[src/rtl/matrix_pkg.sv]
// matrix_pkg
//   Shared constants and helpers for the 8x8 RGB LED-matrix link receiver.
//   MSG_W     : bits in one row message (R, G, B bytes)
//   ROWS      : rows per frame
//   *_LSB     : colour field positions inside a row message
//   row_msg_t : one row message
//   katot_to_row : one-hot row select -> {valid, row index}
package matrix_pkg;

    localparam int MSG_W   = 24;
    localparam int ROWS    = 8;
    localparam int RED_LSB = 16;
    localparam int GRN_LSB = 8;
    localparam int BLU_LSB = 0;

    typedef logic [MSG_W-1:0] row_msg_t;

    typedef struct packed {
        logic       valid;
        logic [2:0] row;
    } row_sel_t;

    // KATOT[ROWS-1-r] selects row r, so the MSB is row 0.
    function automatic row_sel_t katot_to_row(input logic [ROWS-1:0] katot);
        row_sel_t sel;
        sel.valid = ($countones(katot) == 1);
        sel.row   = '0;
        for (int i = 0; i < ROWS; i++) begin
            if (katot[ROWS-1-i]) sel.row = 3'(i);
        end
        return sel;
    endfunction

endpackage

[src/rtl/link_edge_sync.sv]
// link_edge_sync
//   Synchronizes one asynchronous link pin into the system clock domain and
//   derives single-cycle rise/fall strobes from the synchronized level.
//   clk, rst : system clock, synchronous active-high reset
//   d        : raw asynchronous pin
//   q        : synchronized level
//   rise     : one-cycle strobe on a 0->1 transition of q
//   fall     : one-cycle strobe on a 1->0 transition of q
//   RST_VAL  : idle level of the pin; every flop loads it on reset so no
//              spurious strobe fires right after reset.
module link_edge_sync #(
    parameter int   STAGES  = 2,
    parameter logic RST_VAL = 1'b0
) (
    input  logic clk,
    input  logic rst,
    input  logic d,
    output logic q,
    output logic rise,
    output logic fall
);

    logic [STAGES-1:0] sync;
    logic              prev;

    always_ff @(posedge clk) begin
        if (rst) begin
            sync <= {STAGES{RST_VAL}};
            prev <= RST_VAL;
        end else begin
            sync <= {sync[STAGES-2:0], d};
            prev <= sync[STAGES-1];
        end
    end

    assign q    = sync[STAGES-1];
    assign rise = q & ~prev;
    assign fall = ~q & prev;

endmodule

[src/rtl/matrix_link_rx.sv]
// matrix_link_rx
//   Receive end of the 8x8 RGB LED-matrix serial link. Rebuilds 24-bit row
//   messages from the shift-register pins and stores committed rows in an
//   8-row frame buffer.
//   CLOCK, RESET        : system clock, synchronous active-high reset
//   SH_CP, ST_CP, DS    : shift clock, storage clock, serial data (async)
//   SR_CLR_N            : shift-register clear, active low (async)
//   OE                  : output enable, active low; its fall commits a row
//   KATOT[7:0]          : one-hot row select, KATOT[7-r] -> row r (async)
//   row_we/idx/msg      : one-cycle commit pulse with row index and message
//   frame_done          : one-cycle pulse when row 7 commits
//   frame_cnt           : completed frames, wraps at 16 bits
//   rd_row / rd_msg     : frame-buffer read port, 1-cycle latency
//   len_err             : sticky, a row committed with a bit count != 24
//   katot_err           : sticky, output enabled while KATOT not one-hot
module matrix_link_rx
    import matrix_pkg::*;
#(
    parameter int SYNC_STAGES = 2,
    // Fixed by the package; not meant to be overridden.
    parameter int MSG_W       = matrix_pkg::MSG_W
) (
    input  logic             CLOCK,
    input  logic             RESET,
    input  logic             SH_CP,
    input  logic             ST_CP,
    input  logic             DS,
    input  logic             SR_CLR_N,
    input  logic             OE,
    input  logic [ROWS-1:0]  KATOT,
    output logic             row_we,
    output logic [2:0]       row_idx,
    output logic [MSG_W-1:0] row_msg,
    output logic             frame_done,
    output logic [15:0]      frame_cnt,
    input  logic [2:0]       rd_row,
    output logic [MSG_W-1:0] rd_msg,
    output logic             len_err,
    output logic             katot_err
);

    // ------------------------------------------------------------------
    // Scalar pin synchronizers, one instance per pin.
    // ------------------------------------------------------------------
    localparam int NPIN  = 5;
    localparam int P_SH  = 0;
    localparam int P_ST  = 1;
    localparam int P_DS  = 2;
    localparam int P_CLR = 3;
    localparam int P_OE  = 4;

    // Idle levels: clear and OE are active low, so they idle high.
    localparam logic [NPIN-1:0] IDLE = 5'b11000;

    logic [NPIN-1:0] pins;
    logic [NPIN-1:0] lvl;
    logic [NPIN-1:0] rise;
    logic [NPIN-1:0] fall;

    assign pins = {OE, SR_CLR_N, DS, ST_CP, SH_CP};

    for (genvar g = 0; g < NPIN; g++) begin : g_pin
        link_edge_sync #(
            .STAGES  (SYNC_STAGES),
            .RST_VAL (IDLE[g])
        ) u_sync (
            .clk  (CLOCK),
            .rst  (RESET),
            .d    (pins[g]),
            .q    (lvl[g]),
            .rise (rise[g]),
            .fall (fall[g])
        );
    end

    // Not every pin needs every strobe; keep the leftovers visibly unused.
    logic unused_strobes;
    assign unused_strobes = &{1'b0, lvl[P_SH], lvl[P_ST], lvl[P_OE],
                              rise[P_DS], rise[P_CLR], rise[P_OE],
                              fall[P_SH], fall[P_ST], fall[P_DS], fall[P_CLR]};

    logic sh_rise, st_rise, oe_fall, ds_lvl, clr_lvl;
    assign sh_rise = rise[P_SH];
    assign st_rise = rise[P_ST];
    assign oe_fall = fall[P_OE];
    assign ds_lvl  = lvl[P_DS];
    assign clr_lvl = lvl[P_CLR];

    // ------------------------------------------------------------------
    // KATOT: level-only synchronizer of the same depth, so the synced row
    // select lines up with the OE fall strobe.
    // ------------------------------------------------------------------
    logic [SYNC_STAGES-1:0][ROWS-1:0] katot_sync;

    always_ff @(posedge CLOCK) begin
        if (RESET) katot_sync <= '0;
        else       katot_sync <= {katot_sync[SYNC_STAGES-2:0], KATOT};
    end

    row_sel_t sel;
    assign sel = katot_to_row(katot_sync[SYNC_STAGES-1]);

    // ------------------------------------------------------------------
    // Shift register, latch, commit and frame buffer.
    // ------------------------------------------------------------------
    logic [MSG_W-1:0] sr;
    logic [MSG_W-1:0] lat;
    logic [4:0]       bit_cnt;
    row_msg_t         fb [ROWS];

    always_ff @(posedge CLOCK) begin
        if (RESET) begin
            sr         <= '0;
            lat        <= '0;
            bit_cnt    <= '0;
            row_we     <= 1'b0;
            row_idx    <= '0;
            row_msg    <= '0;
            frame_done <= 1'b0;
            frame_cnt  <= '0;
            rd_msg     <= '0;
            len_err    <= 1'b0;
            katot_err  <= 1'b0;
            fb         <= '{default: '0};
        end else begin
            row_we     <= 1'b0;
            frame_done <= 1'b0;

            // Non-blocking read of sr gives the pre-shift value when both
            // clocks rise together, as a real 74HC595 does.
            if (st_rise) lat <= sr;

            if (!clr_lvl) begin
                sr      <= '0;
                bit_cnt <= '0;
            end else begin
                if (sh_rise) begin
                    // First bit lands in bit 0; extras past MSG_W are dropped.
                    if (bit_cnt < 5'(MSG_W)) sr[bit_cnt] <= ds_lvl;
                    if (bit_cnt != 5'd31)    bit_cnt <= bit_cnt + 5'd1;
                end
                // Any commit attempt restarts the count (overrides the
                // increment above).
                if (oe_fall) bit_cnt <= '0;
            end

            if (oe_fall) begin
                if (sel.valid) begin
                    row_we       <= 1'b1;
                    row_idx      <= sel.row;
                    row_msg      <= lat;
                    fb[sel.row]  <= lat;
                    if (bit_cnt != 5'(MSG_W)) len_err <= 1'b1;
                    if (sel.row == 3'(ROWS-1)) begin
                        frame_done <= 1'b1;
                        frame_cnt  <= frame_cnt + 16'd1;
                    end
                end else begin
                    katot_err <= 1'b1;
                end
            end

            // Reads see the buffer before this cycle's write.
            rd_msg <= fb[rd_row];
        end
    end

endmodule

[config.mk]
export PLATFORM = ihp-sg13g2
export DESIGN_NAME = matrix_link_rx
export DESIGN_NICKNAME = d
export VERILOG_FILES = /design/src/rtl/matrix_pkg.sv /design/src/rtl/link_edge_sync.sv /design/src/rtl/matrix_link_rx.sv
export SDC_FILE = /design/constraint.sdc
export NUM_CORES = 1
export LEC_CHECK = 0
export BUFFER_PORTS_ARGS = -buffer_cell sg13g2_buf_1
export CAP_MARGIN = 40
export CELL_PAD_IN_SITES_DETAIL_PLACEMENT = 1
export CELL_PAD_IN_SITES_GLOBAL_PLACEMENT = 2
export CORE_MARGIN = 22
export CORE_UTILIZATION = 44
export DETAILED_ROUTE_END_ITERATION = 8
export MAX_ROUTING_LAYER = Metal4
export PLACE_DENSITY_LB_ADDON = 0.1
export REMOVE_ABC_BUFFERS = 1
export SYNTH_ARGS = -nofsm -noshare
export SYNTH_HDL_FRONTEND = slang
export SYNTH_SLANG_ARGS = --single-unit
export TNS_END_PERCENT = 30
[constraint.sdc]
create_clock -name CLOCK -period 1.9 [get_ports CLOCK]
set_clock_uncertainty 0.15 [all_clocks]
set_input_delay 0.38 -clock CLOCK [delete_from_list [all_inputs] [get_ports CLOCK]]
set_output_delay 0.38 -clock CLOCK [all_outputs]
set_load 0.01 [all_outputs]
-- Word level (Yosys, flattened, before mapping)
Index checks and enable logic that the tools add are counted.
- bits of input ports: 18
- RAM bits: 0
- register bits after elaboration: 345
- memories kept: 0
- ROM bits: 0
- bits in latches: 0
- multipliers: 0
- bitwise gates (word level): 11
- reductions and logical operators: 12
- muxes and demuxes: 18
- shift operators: 0
- eq/ne operators: 4
- divide/modulo/power cells: 0
- add/subtract/negate cells: 9
- magnitude comparators: 6
- operators by type and width (kind ; number):
    192-bit bitwise mux ; 1
    24-bit binary-select mux with 3-bit select ; 1
    24-bit demux with 3-bit select ; 1
    24-bit 2-to-1 mux ; 3
    24-bit bitwise mux ; 1
    3-bit 2-to-1 mux ; 6
    16-bit by 1-bit adder with 16-bit output, second input constant ; 1
    5-bit != test, second input constant ; 2
    1-bit by 1-bit adder with 2-bit output ; 4
    4-bit greater-or-equal comparator, second input constant ; 2
    3-bit NOT with 4-bit output ; 2
    2-bit AND reduction ; 4
    2-bit by 2-bit adder with 3-bit output ; 2
    5-bit by 6-bit less-than comparator with 1-bit output, second input constant ; 1
    1-bit NOT ; 6
    3-bit AND reduction ; 2
    3-bit OR reduction ; 2
    5-bit by 1-bit adder with 5-bit output, second input constant ; 1
    1-bit demux with 5-bit select ; 1
    5-bit by 1-bit greater-or-equal comparator with 1-bit output, second input constant ; 1
    5-bit less-than comparator, second input constant ; 1
    3-bit by 3-bit adder with 4-bit output ; 1
    4-bit by 1-bit equality test with 1-bit output, second input constant ; 1
    4-bit by 1-bit less-than comparator with 1-bit output, second input constant ; 1
    5 further kinds ; 12

-- Depth between registers and ports, before layout
Gate-level depths: netlist (run 1).
- depth in word-level cells: 13
- mapped depth: 10
- gate-level depth less buffers: 6

-- Modules after synthesis
Synthesis (run 1) repeated with hierarchy kept, for this count alone.
- cell total of the unflattened synthesis: 1635
- area, all modules: 30276.9 um2
- by module, submodules not included (module ; times used ; area each (um2) ; sequential area each (um2) ; cells an instance):
    matrix_link_rx ; 1 ; 29246.3 ; 16264.3 ; 1590
    link_edge_sync at g_pin[0].u_sync ... ; 3 ; 210.5 ; 147.0 ; 9
    link_edge_sync at g_pin[3].u_sync ... ; 2 ; 199.6 ; 147.0 ; 9

-- Worst setup path before layout (run 1)
OpenSTA, ideal clock, no wires.
- kind: input -> register
- from: in rd_row[0]
- to: reg rd_msg[10]
- arrival: 1.415 ns
- path slack: 0.209 ns
- buffers on the path: 3
- stages: 6
- setup time: 0.126 ns
- cell sequence: buf_1 -> buf_2 -> buf_1 -> mux4_1 -> nand2_1 -> a21oi_1
- longest elaborated chain between the ends: 4
- RTL lines (what ; line ; source):
    from (decl) ; matrix_link_rx.sv:36 ; input logic [2:0] rd_row,
    3-bit NOT with 4-bit output (implied by the code) ; matrix_link_rx.sv:164 ; rd_msg <= fb[rd_row];
    24-bit binary-select mux with 3-bit select ; matrix_link_rx.sv:164 ;
    24-bit 2-to-1 mux (implied by the code) (2 in series) ; matrix_link_rx.sv:164 ;
    to (signal assigned) ; matrix_link_rx.sv:164 ;
    to (decl) ; matrix_link_rx.sv:37 ; output logic [MSG_W-1:0] rd_msg,
Every way passes these cells. The select of a mux whose other input is x is not followed.
A chain may end at the register's enable or synchronous reset.

-- Final worst setup path (run 1)
- from: reg katot_sync[9] in the netlist's numbering
- to: reg fb[97] in the netlist's numbering
- longest elaborated chain between the ends: 8
- RTL lines (what ; line ; source):
    from (decl) ; matrix_link_rx.sv:93 ; logic [SYNC_STAGES-1:0][ROWS-1:0] katot_sync;
    from (signal assigned) ; matrix_link_rx.sv:97 ; else katot_sync <= {katot_sync[SYNC_STAGES-2:0], KATOT};
    parallel branches: the longest is 8 deep, another holds 3-bit by 3-bit adder with 4-bit output ; n/a ;
    to (signal, indexed assignment) ; matrix_link_rx.sv:152 ; fb[sel.row] <= lat;
    to (decl) ; matrix_link_rx.sv:109 ; row_msg_t fb [ROWS];
Several ways; the timed one is not identified.

==> metrics.cfg, run 1 <==
[outcome]
status=complete, no violations

[timing]
drv_fanout=0
finalMaxSlewViolations=0
timing.final.crit_share_pct=97.05
worst_slew_pin_slew_ps=441.7
fmax_mhz=542.3
hold_violations=0
setup_viol=0
rsz0062_at_grt=true
worst_slack_ps=55.97
slew_headroom_pct=82.38
fin_crit_ps=1844

[critical_path]
critPathBufInv=4
arrival_ps=1910
r2r_start=katot_sync[9]
path_max_fanout=7
crit_required_ps=1970
reg2reg_slack_ps=60
cpPeakStageDelay_ps=250
r2r-end=fb[97]
cp.depth=10
setup.worst_path.start=katot_sync[9]
end_kind=register
r2r_cells=10
start_kind=register
worstSetupPathType=reg2reg
crit_chain=xor2_1 > buf_1 > or4_1 > a22oi_1 > buf_1 > a21oi_2 > or4_2 > buf_4 > buf_4 > mux2_1
slowest_stage=or4_2
critical-path-top-delay-family=simple AND/OR/NAND/NOR gates
critical_path.endpoint=fb[97]

[clock_tree]
cts_tree=built
numCtsBuffers=53
clk_pin_slew_ps=30
h-tree-depth=3
clock-root-buffer=buf_8
clock-sinks=345
cts.path.max_buffers=3
clkLatencyLatePin_ps=330

[placed_design]
place_worst_setup_slack_ps=-127.8
dp_cells=1953
place.gp.congestion=0.6025
placed_cell_area_mm2=0.03385
portBuffers=88
dpl.hpwl_mm=43.94

[floorplan]
die_area_mm2=0.09366
die_x_um=306.0
core_area_mm2=0.06823
ios=89
tap_cells=0
num_rows=69
die_height_um=306.0
initial_core_util_pct=44.28

[logic_synthesis]
syn_area_mm2=0.03021
syn_area_per_cell_um2=20.43
yosys_warnings=1
synth_cell_types=34
ys_seq_area_share_pct=55.94
synthCells=1479
synth-seq-cells=345

[cells_and_area]
final_cell_area_mm2=0.03653
fin_cells=2022
layout_commonest_cell=tiehi
nets=2036
drive_above_1_share_pct=6.973
most-common-layout-cells=tiehi (345), dfrbpq_1 (343), nor2b_1 (242), buf_1 (209), mux2_1 (206)
antenna_cells=0
syn_to_final_growth_pct=20.92

[grt]
grt_pass1_wl_mm=89.19
antenna_found_initial=0
grt_pass1_vias=12370
grt_usage_pct=11.18
overflow=0
grt_max_degree=9

[drt]
drtIter0Drc=440
drt-metal2-wl_mm=31.07
antenna_left=0
drtPass1Iterations=4
dr_wl_metal4_um=577
wl_per_cell_um=28.30
highest_layer=Metal4
viasPerCell=5.443
routed_wl_mm=57.22
wl_metal3_mm=25.58
vias=11010
drc=0

[flow_run]
cap_violations=0

[hold_path]
hold_path_class=in2reg

[power_and_ir_drop]
vdd_drop_max_v=0.009764
p_per_area_mw_per_mm2=457.0
p_leak_nw=2017

-- metrics by stage --
stage	TNS [ps]	hold slack [ps]	utilization (%)	power, mW
floorplan	-43460	93.16	-	10.22
global placement	-715.6	100.9	49.62	10.50
detailed placement	-2249	100.3	49.62	10.51
CTS	0	8.664	53.26	16.76
global route	-1427	0.6946	53.54	17.09
finish	0	50.53	53.54	16.70
-- area by class of cell --
cell class | instances | area, um^2
Inverter | 8 | 43.55
Timing Repair Buffer | 288 | 2789
Fill cell | 4282 | 31700
Clock inverter | 1 | 5.443
Tie cell | 345 | 2504
Clock buffer | 58 | 2435
Multi-Input combinational cell | 977 | 11850
Sequential cell | 345 | 16900
-- how the worst min path moves through the flow --
stage	depth (start not counted)	endpoint	start	slack, ps
floorplan	1	g_pin[0].u_sync.sync[1]	g_pin[0].u_sync.sync[0]	90
global placement	1	katot_sync[8]	katot_sync[0]	100
detailed placement	1	katot_sync[10]	katot_sync[2]	100
CTS	2	katot_sync[2]	KATOT[2]	9
global route	2	katot_sync[7]	KATOT[7]	0.7
finish	2	katot_sync[7]	KATOT[7]	50
-- worst reg2reg max path: stages (launching register included) --
cell      delay, ps
dfrbpq_2        210
xor2_1          130
buf_1            90
or4_1           220
a22oi_1         140
buf_1           120
a21oi_2          60
or4_2           250
buf_4           110
buf_4           100
mux2_1          130
-- cell families after synthesis --
logic type | after synthesis | share of synthesized area (%)
buf+inv | 156 | 4.817
xor+xnor | 2 | 0.09609
other cells | 1 | 0.02402
compound gates | 117 | 3.615
simple gates | 604 | 17.08
flops | 345 | 55.94
mux | 254 | 18.43
-- synthesized netlist by cell type --
library cell | count | area (um^2)
or4_1 | 3 | 43.55
xnor2_1 | 1 | 14.52
nand2b_1 | 28 | 254.0
mux4_1 | 48 | 1829
tiehi | 1 | 7.258
and4_1 | 4 | 58.06
buf_1 | 113 | 820.1
or3_1 | 1 | 12.70
nand2_1 | 191 | 1386
a21o_1 | 3 | 38.10
dfrbpq_1 | 345 | 16900
xor2_1 | 1 | 14.52
nand3_1 | 14 | 127.0
nor3_1 | 16 | 145.2
a22oi_1 | 2 | 21.70
mux2_1 | 206 | 3738
o21ai_1 | 10 | 90.72
a21o_2 | 1 | 14.52
a221oi_1 | 1 | 14.52
buf_8 | 9 | 212.3
nor2b_1 | 242 | 2195
nand4_1 | 12 | 130.6
a21oi_1 | 99 | 898.1
nor4_1 | 11 | 119.8
buf_2 | 11 | 99.79
nor2_1 | 41 | 297.6
and2_1 | 29 | 263.1
nor3_2 | 1 | 16.33
or2_1 | 8 | 72.58
buf_4 | 13 | 188.7
buf_16 | 2 | 90.72
a21oi_2 | 1 | 14.52
inv_1 | 8 | 43.55
and3_1 | 3 | 38.10
-- power by group --
| part | internal, mW | total [mW] | switching (mW) |
|---|---|---|---|
| Sequential | 9.86 | 9.87 | 0.0130 |
| Combinational | 0.244 | 0.566 | 0.322 |
| Clock | 4.07 | 6.25 | 2.18 |
| Total | 14.2 | 16.7 | 2.51 |
-- metal layers --
| metal | global-route usage [%] | vias to the layer above |
|---|---|---|
| Metal5 | - | - |
| Metal4 | 0.09145 | 0 |
| Metal3 | 13.24 | 68 |
| Metal2 | 19.67 | 4895 |
| Metal1 | - | 6042 |
-- repair_timing --
item                       in CTS  in global routing
setup buffers                   2                  5
hold buffers                    0                  3
hold endpoints to repair        0                  3
setup endpoints to repair      31                166
pin swaps                       2                  4
gates resized for setup         2                 15
-- registers in the layout, indices dropped and copies added (netlist names), 10 cells and up --
register	count
rd_msg	24
sr	24
lat	24
g_pin.u_sync.sync	10
row_msg	24
katot_sync	16
fb	192
frame_cnt	16
Note: power is estimated with default switching activity, not from simulation.
==> inputs of run 2 (changes only) <==
- CELL_PAD_IN_SITES_DETAIL_PLACEMENT: 1 -> default
- CELL_PAD_IN_SITES_GLOBAL_PLACEMENT: 2 -> default
- CORE_UTILIZATION: 44 -> 60
- PLACE_DENSITY: default -> 0.82
- PLACE_DENSITY_LB_ADDON: 0.1 -> default
- TNS_END_PERCENT: 30 -> default
==> run 2 against run 1 <==
  * Die area is 23% lower
  * Highest routed layer unchanged
  * Global-route usage is 2.0 points higher
  * Register-to-register slack better by 50 ps
  * Final cell count is 1.1% lower
==> metrics.cfg, run 2 (synthesized netlist as in run 1, its figures left out) <==
[critical_path]
start_kind=register
r2r_cells=8  ; -2
end_kind=register
worstSetupPathType=reg2reg
path_max_fanout=8  ; +1
crit_required_ps=1950  ; -20 ps
arrival_ps=1840  ; -70 ps

[power_and_ir_drop]
vdd_drop_max_v=0.01030  ; +5.5%
netSwitchingPower_mw=2.427  ; -3.5%
p_seq_share_pct=59.5  ; +0.4 points
clkPwrFrac_pct=37.2  ; -0.3 points
p_int_mw=14.17  ; about the same
p_per_area_mw_per_mm2=459.3  ; +0.49%
p_leak_nw=1108  ; -45%
p_sw_share_pct=14.62  ; -0.44 points
combPwrFrac_pct=3.3  ; about the same

[floorplan]
die_x_um=268.4  ; -12%
die_area_mm2=0.07204  ; -23%
num_rows=59  ; -14%
core_area_mm2=0.04999  ; -27%
initial_core_util_pct=60.43  ; +16 points
ios=89  ; unchanged
tap_cells=0  ; unchanged
die_height_um=268.4  ; -12%

[placed_design]
portBuffers=88  ; unchanged
dp_cells=1938  ; -0.77%
place.gp.congestion=0.6266  ; +4.0%
dpl.hpwl_mm=38.68  ; -12%
place_worst_setup_slack_ps=-49.24  ; +78.57 ps

[outcome]
status=complete, no violations

[timing]
timing.final.crit_share_pct=94.23  ; -2.8 points
setup_viol=0  ; unchanged
holdWs_ps=51.36  ; +0.8283 ps
rsz0062_at_grt=false
fmax_mhz=558.5  ; +3.0%
fin_crit_ps=1790  ; -53.64 ps
drv_fanout=0  ; unchanged
finalMaxSlewViolations=0  ; unchanged
slew_headroom_pct=83.70  ; +1.3 points
worst_slew_pin_slew_ps=408.6  ; -33.08 ps
worst_slack_ps=109.6  ; +53.64 ps
hold_violations=0  ; unchanged

[drt]
drtIter0Drc=659  ; +50%
vias=11380  ; +3.4%
wl_per_cell_um=26.32  ; -7.0%
wl_metal3_mm=22.09  ; -14%
highest_layer=Metal4
drc=0  ; unchanged
dr_wl_metal4_mm=1.609  ; +180%
drtPass1Iterations=4  ; unchanged
viasPerCell=5.691  ; +4.6%
drt-metal2-wl_mm=28.92  ; -6.9%
routed_wl_mm=52.61  ; -8.1%
antenna_left=0  ; unchanged

[clock_tree]
clock-sinks=345  ; unchanged
clock-root-buffer=buf_8
cts.path.max_buffers=3  ; unchanged
h-tree-depth=3  ; unchanged
clk_pin_slew_ps=30  ; about the same
cts_tree=built
postCtsHoldBufs=0  ; unchanged
numCtsBuffers=53  ; unchanged
clkLatencyLatePin_ps=320  ; about the same

[cells_and_area]
top_register=fb
layout_commonest_cell=tiehi
drive_above_1_share_pct=6.303  ; -0.67 points
fin_cells=1999  ; -1.1%
nets=2013  ; -1.1%
largest_register_ffs=192  ; unchanged
most-common-layout-cells=tiehi (345), dfrbpq_1 (344), nor2b_1 (242), mux2_1 (206), buf_1 (203)
syn_to_final_growth_pct=19.62
antenna_cells=0  ; unchanged
finish.utilization_pct=72.29  ; +19 points

[hold_path]
hold_path_class=in2reg
holdPathStages=2  ; unchanged

[grt]
grt_pass1_wl_mm=82.27  ; -7.8%
overflow=0  ; unchanged
grt_usage_pct=13.20  ; +2.0 points
grt_max_degree=9  ; unchanged
antenna_found_initial=0  ; unchanged
grt_pass1_vias=11860  ; -4.1%

[flow_run]
cap_violations=0  ; unchanged

-- run 2: metal layers --
| layer | vias to the layer above | track usage, % |
|---|---|---|
| Metal5 | - | - |
| Metal2 | 5141 | 24.68 |
| Metal4 | 0 | 0.3602 |
| Metal1 | 6004 | - |
| Metal3 | 232 | 14.26 |
-- run 2: stage by stage --
stage               instance area [um^2]  power, mW  setup TNS [ps]
finish                             36140      16.60               0
global route                       36140      16.93               0
CTS                                36110      16.61               0
detailed placement                 33660      10.47          -392.7
global placement                   33660      10.47               0
floorplan                          31300      10.22          -43460
-- run 2: worst paths after layout --
check,from,end,slack (ps)
worst min register to register,katot_sync[0],katot_sync[8],100
worst max register to register,katot_sync[11],fb[76],110
worst min-delay path,ST_CP,g_pin[1].u_sync.sync[0],50
worst max-delay path,katot_sync[11],fb[76],110
-- run 2: worst max-delay path, stage by stage, from the launching register on --
cell	delay, ps
dfrbpq_1	230
xor2_1	180
nand4_1	180
a22oi_1	180
a21o_2	150
nand3_1	90
buf_2	160
buf_2	170
mux2_1	170
-- run 2: area by class of cell --
type,instances,area (um^2)
Sequential cell,345,16900
Fill cell,2063,13850
Multi-Input combinational cell,977,11860
Tie cell,345,2504
Clock buffer,58,2435
Timing Repair Buffer,265,2391
Inverter,8,43.55
Clock inverter,1,5.443
-- run 2: timing repair --
action	in CTS	in global routing
endpoints found under the setup margin	25	96
pin swaps	1	3
setup buffers	0	2
cloned	0	0
resized for setup	3	5
-- run 2: power groups by stage --
stage | sequential, mW | combinational, mW | clock, mW
finish | 9.88 | 0.545 | 6.18
floorplan | 9.96 | 0.265 | 0
CTS | 9.87 | 0.523 | 6.22
detailed placement | 9.96 | 0.519 | 0
global placement | 9.95 | 0.511 | 0
global route | 9.87 | 0.590 | 6.47
==> inputs of run 3 (changes only) <==
==> constraint.sdc (replaced) <==
create_clock -name CLOCK -period 1.9 [get_ports CLOCK]
set_clock_uncertainty 0.15 [all_clocks]
set_input_delay 0.19 -clock CLOCK [delete_from_list [all_inputs] [get_ports CLOCK]]
set_output_delay 0.19 -clock CLOCK [all_outputs]
set_load 0.01 [all_outputs]
==> run 3 against run 2 <==
  * First-iteration DRC count shrank 13%
  * Core utilization is 0.11 points higher
  * Clock power about the same
  * Critical path depth is 1 higher
  * Worst setup slack worse by 19 ps
  * Hold slack improved by 25 ps
  * Critical path type unchanged
  * Sequential share of layout area is 0.068 points lower
  * Clock-buffer cell count stayed put
  * Power about the same
  * Routed wire length increased by 0.65%
  * Final cell count is 0.50% higher
==> metrics.cfg, run 3 (synthesized netlist as in run 1, its figures left out) <==
[cells_and_area]
layout_commonest_cell=tiehi
fillers=2069  ; +0.29%
most-common-layout-cells=tiehi (345), dfrbpq_1 (343), nor2b_1 (242), buf_1 (207), mux2_1 (206)
finish.utilization_pct=72.40  ; +0.11 points
top_register=fb
nets=2023  ; +0.50%
fin_cells=2009  ; +0.50%
largest_register_ffs=192  ; unchanged
antenna_cells=0  ; unchanged
drive_above_1_share_pct=5.874  ; -0.43 points
syn_to_final_growth_pct=19.81

[clock_tree]
clk_pin_slew_ps=30  ; about the same
numCtsBuffers=53  ; unchanged
clock-sinks=345  ; unchanged
clkLatencyLatePin_ps=320  ; about the same
clock-root-buffer=buf_8
h-tree-depth=3  ; unchanged
cts.path.max_buffers=3  ; unchanged
cts_tree=built

[drt]
drtIter0Drc=575  ; -13%
antenna_left=0  ; unchanged
viasPerCell=5.634  ; -1.0%
drc=0  ; unchanged
vias=11320  ; -0.52%
wl_per_cell_um=26.36  ; +0.15%
drtPass1Iterations=7  ; +3
routed_wl_mm=52.95  ; +0.65%

[outcome]
status=complete, no violations

[timing]
worst_slew_pin_slew_ps=402.2  ; -6.361 ps
fin_crit_ps=1810  ; +19.49 ps
hold_violations=0  ; unchanged
fmax_mhz=552.5  ; -1.1%
drv_fanout=0  ; unchanged
finalMaxSlewViolations=0  ; unchanged
timing.final.crit_share_pct=95.26  ; +1.0 points
slew_headroom_pct=83.96  ; +0.25 points
setup_viol=0  ; unchanged
holdWs_ps=75.89  ; +24.54 ps

[grt]
grt_pass1_wl_mm=82.97  ; +0.85%
grt_max_degree=9  ; unchanged
grt_usage_pct=13.30  ; +0.10 points
grt_pass1_vias=11830  ; -0.30%
overflow=0  ; unchanged
antenna_found_initial=0  ; unchanged

[floorplan]
die_height_um=268.4  ; unchanged
ios=89  ; unchanged
initial_core_util_pct=60.43  ; unchanged
tap_cells=0  ; unchanged
num_rows=59  ; unchanged
die_x_um=268.4  ; unchanged
core_area_mm2=0.04999  ; unchanged
die_area_mm2=0.07204  ; unchanged

[critical_path]
arrival_ps=1860  ; +20 ps
path_max_fanout=8  ; unchanged
r2r_cells=9  ; +1
worstSetupPathType=reg2reg
end_kind=register
start_kind=register
crit_required_ps=1950  ; about the same

[power_and_ir_drop]
p_sw_share_pct=14.64  ; +0.020 points
combPwrFrac_pct=3.3  ; about the same
clkPwrFrac_pct=37.2  ; about the same
p_per_area_mw_per_mm2=458.6  ; -0.15%
p_int_mw=14.17  ; about the same
vdd_drop_max_v=0.006746  ; -35%
p_seq_share_pct=59.5  ; about the same
p_leak_nw=1101  ; -0.64%
netSwitchingPower_mw=2.431  ; +0.15%

[placed_design]
dpl.hpwl_mm=38.98  ; +0.76%
place.gp.congestion=0.6222  ; -0.70%
dp_cells=1930  ; -0.41%
portBuffers=88  ; unchanged

[hold_path]
holdPathStages=3  ; +1
hold_path_class=in2reg

[flow_run]
cap_violations=0  ; unchanged

run 3: cell count changes in the layout (fill, tap and decap cells not counted), moves of 3 or more:
cell	delta
dlygate4sd3_1	+13
buf_1	+4
buf_4	+3
buf_8	-9
run 3: power groups by stage:
stage                     Sequential [mW]  Clock [mW]  Combinational (mW)
after floorplan                      9.96           0               0.265
after global placement               9.96           0               0.491
after detailed placement             9.96           0               0.500
after CTS                            9.87        6.19               0.520
after global routing                 9.87        6.45               0.592
final                                9.88        6.18               0.544
run 3: layout make-up:
type / instances / area [um^2] / area share (%)
Clock buffer: 58 / 2435 / 6.727
Clock inverter: 1 / 5.443 / 0.01504
Inverter: 8 / 43.55 / 0.1203
Multi-Input combinational cell: 977 / 11850 / 32.73
Sequential cell: 345 / 16900 / 46.70
Tie cell: 345 / 2504 / 6.918
Timing Repair Buffer: 275 / 2455 / 6.782
run 3: timing repair:
item                       4_1_cts  5_1_grt
gates resized for setup          2        4
setup endpoints to repair       36      121
hold buffers                    13        0
hold endpoints to repair        13        0
pin swaps                        0        3
setup buffers                    2        6
run 3: critical path: stages, from the launching register on:
cell and delay [ps]:
dfrbpq_2 220, xor2_1 180, nand4_1 160, buf_1 110
and3_1 100, a21o_2 180, nand3_1 70, buf_4 140
buf_2 180, mux2_1 190
run 3: final timing paths:
path                  from            end  slack (ps)
min reg2reg  katot_sync[0]  katot_sync[8]         110
min              rd_row[1]     rd_msg[22]          80
max reg2reg  katot_sync[9]        fb[136]          90
max          katot_sync[9]        fb[136]          90
run 3: layer usage:
layer   vias up  GRT usage (%)  routed length, um  share of wire (%)
Metal3      235          14.63              22420                 42
Metal1     6019              -                  -                  -
Metal4        0        0.09006               1379                2.6
Metal5        -              -                  0                  0
Metal2     5064          24.80              29150                 55
run 3: per-stage QoR:
stage / setup WS, ps / total power [mW] / setup TNS (ps) / instance area, um^2
6_report: 90.11 / 16.60 / 0 / 36200
5_1_grt: -9.578 / 16.92 / -37.56 / 36200
4_1_cts: 15.17 / 16.59 / 0 / 36140
3_5_place_dp: -97.09 / 10.46 / -1868 / 33460
3_3_place_gp: 10.34 / 10.45 / 0 / 33460
2_1_floorplan: -554.1 / 10.22 / -43460 / 31300
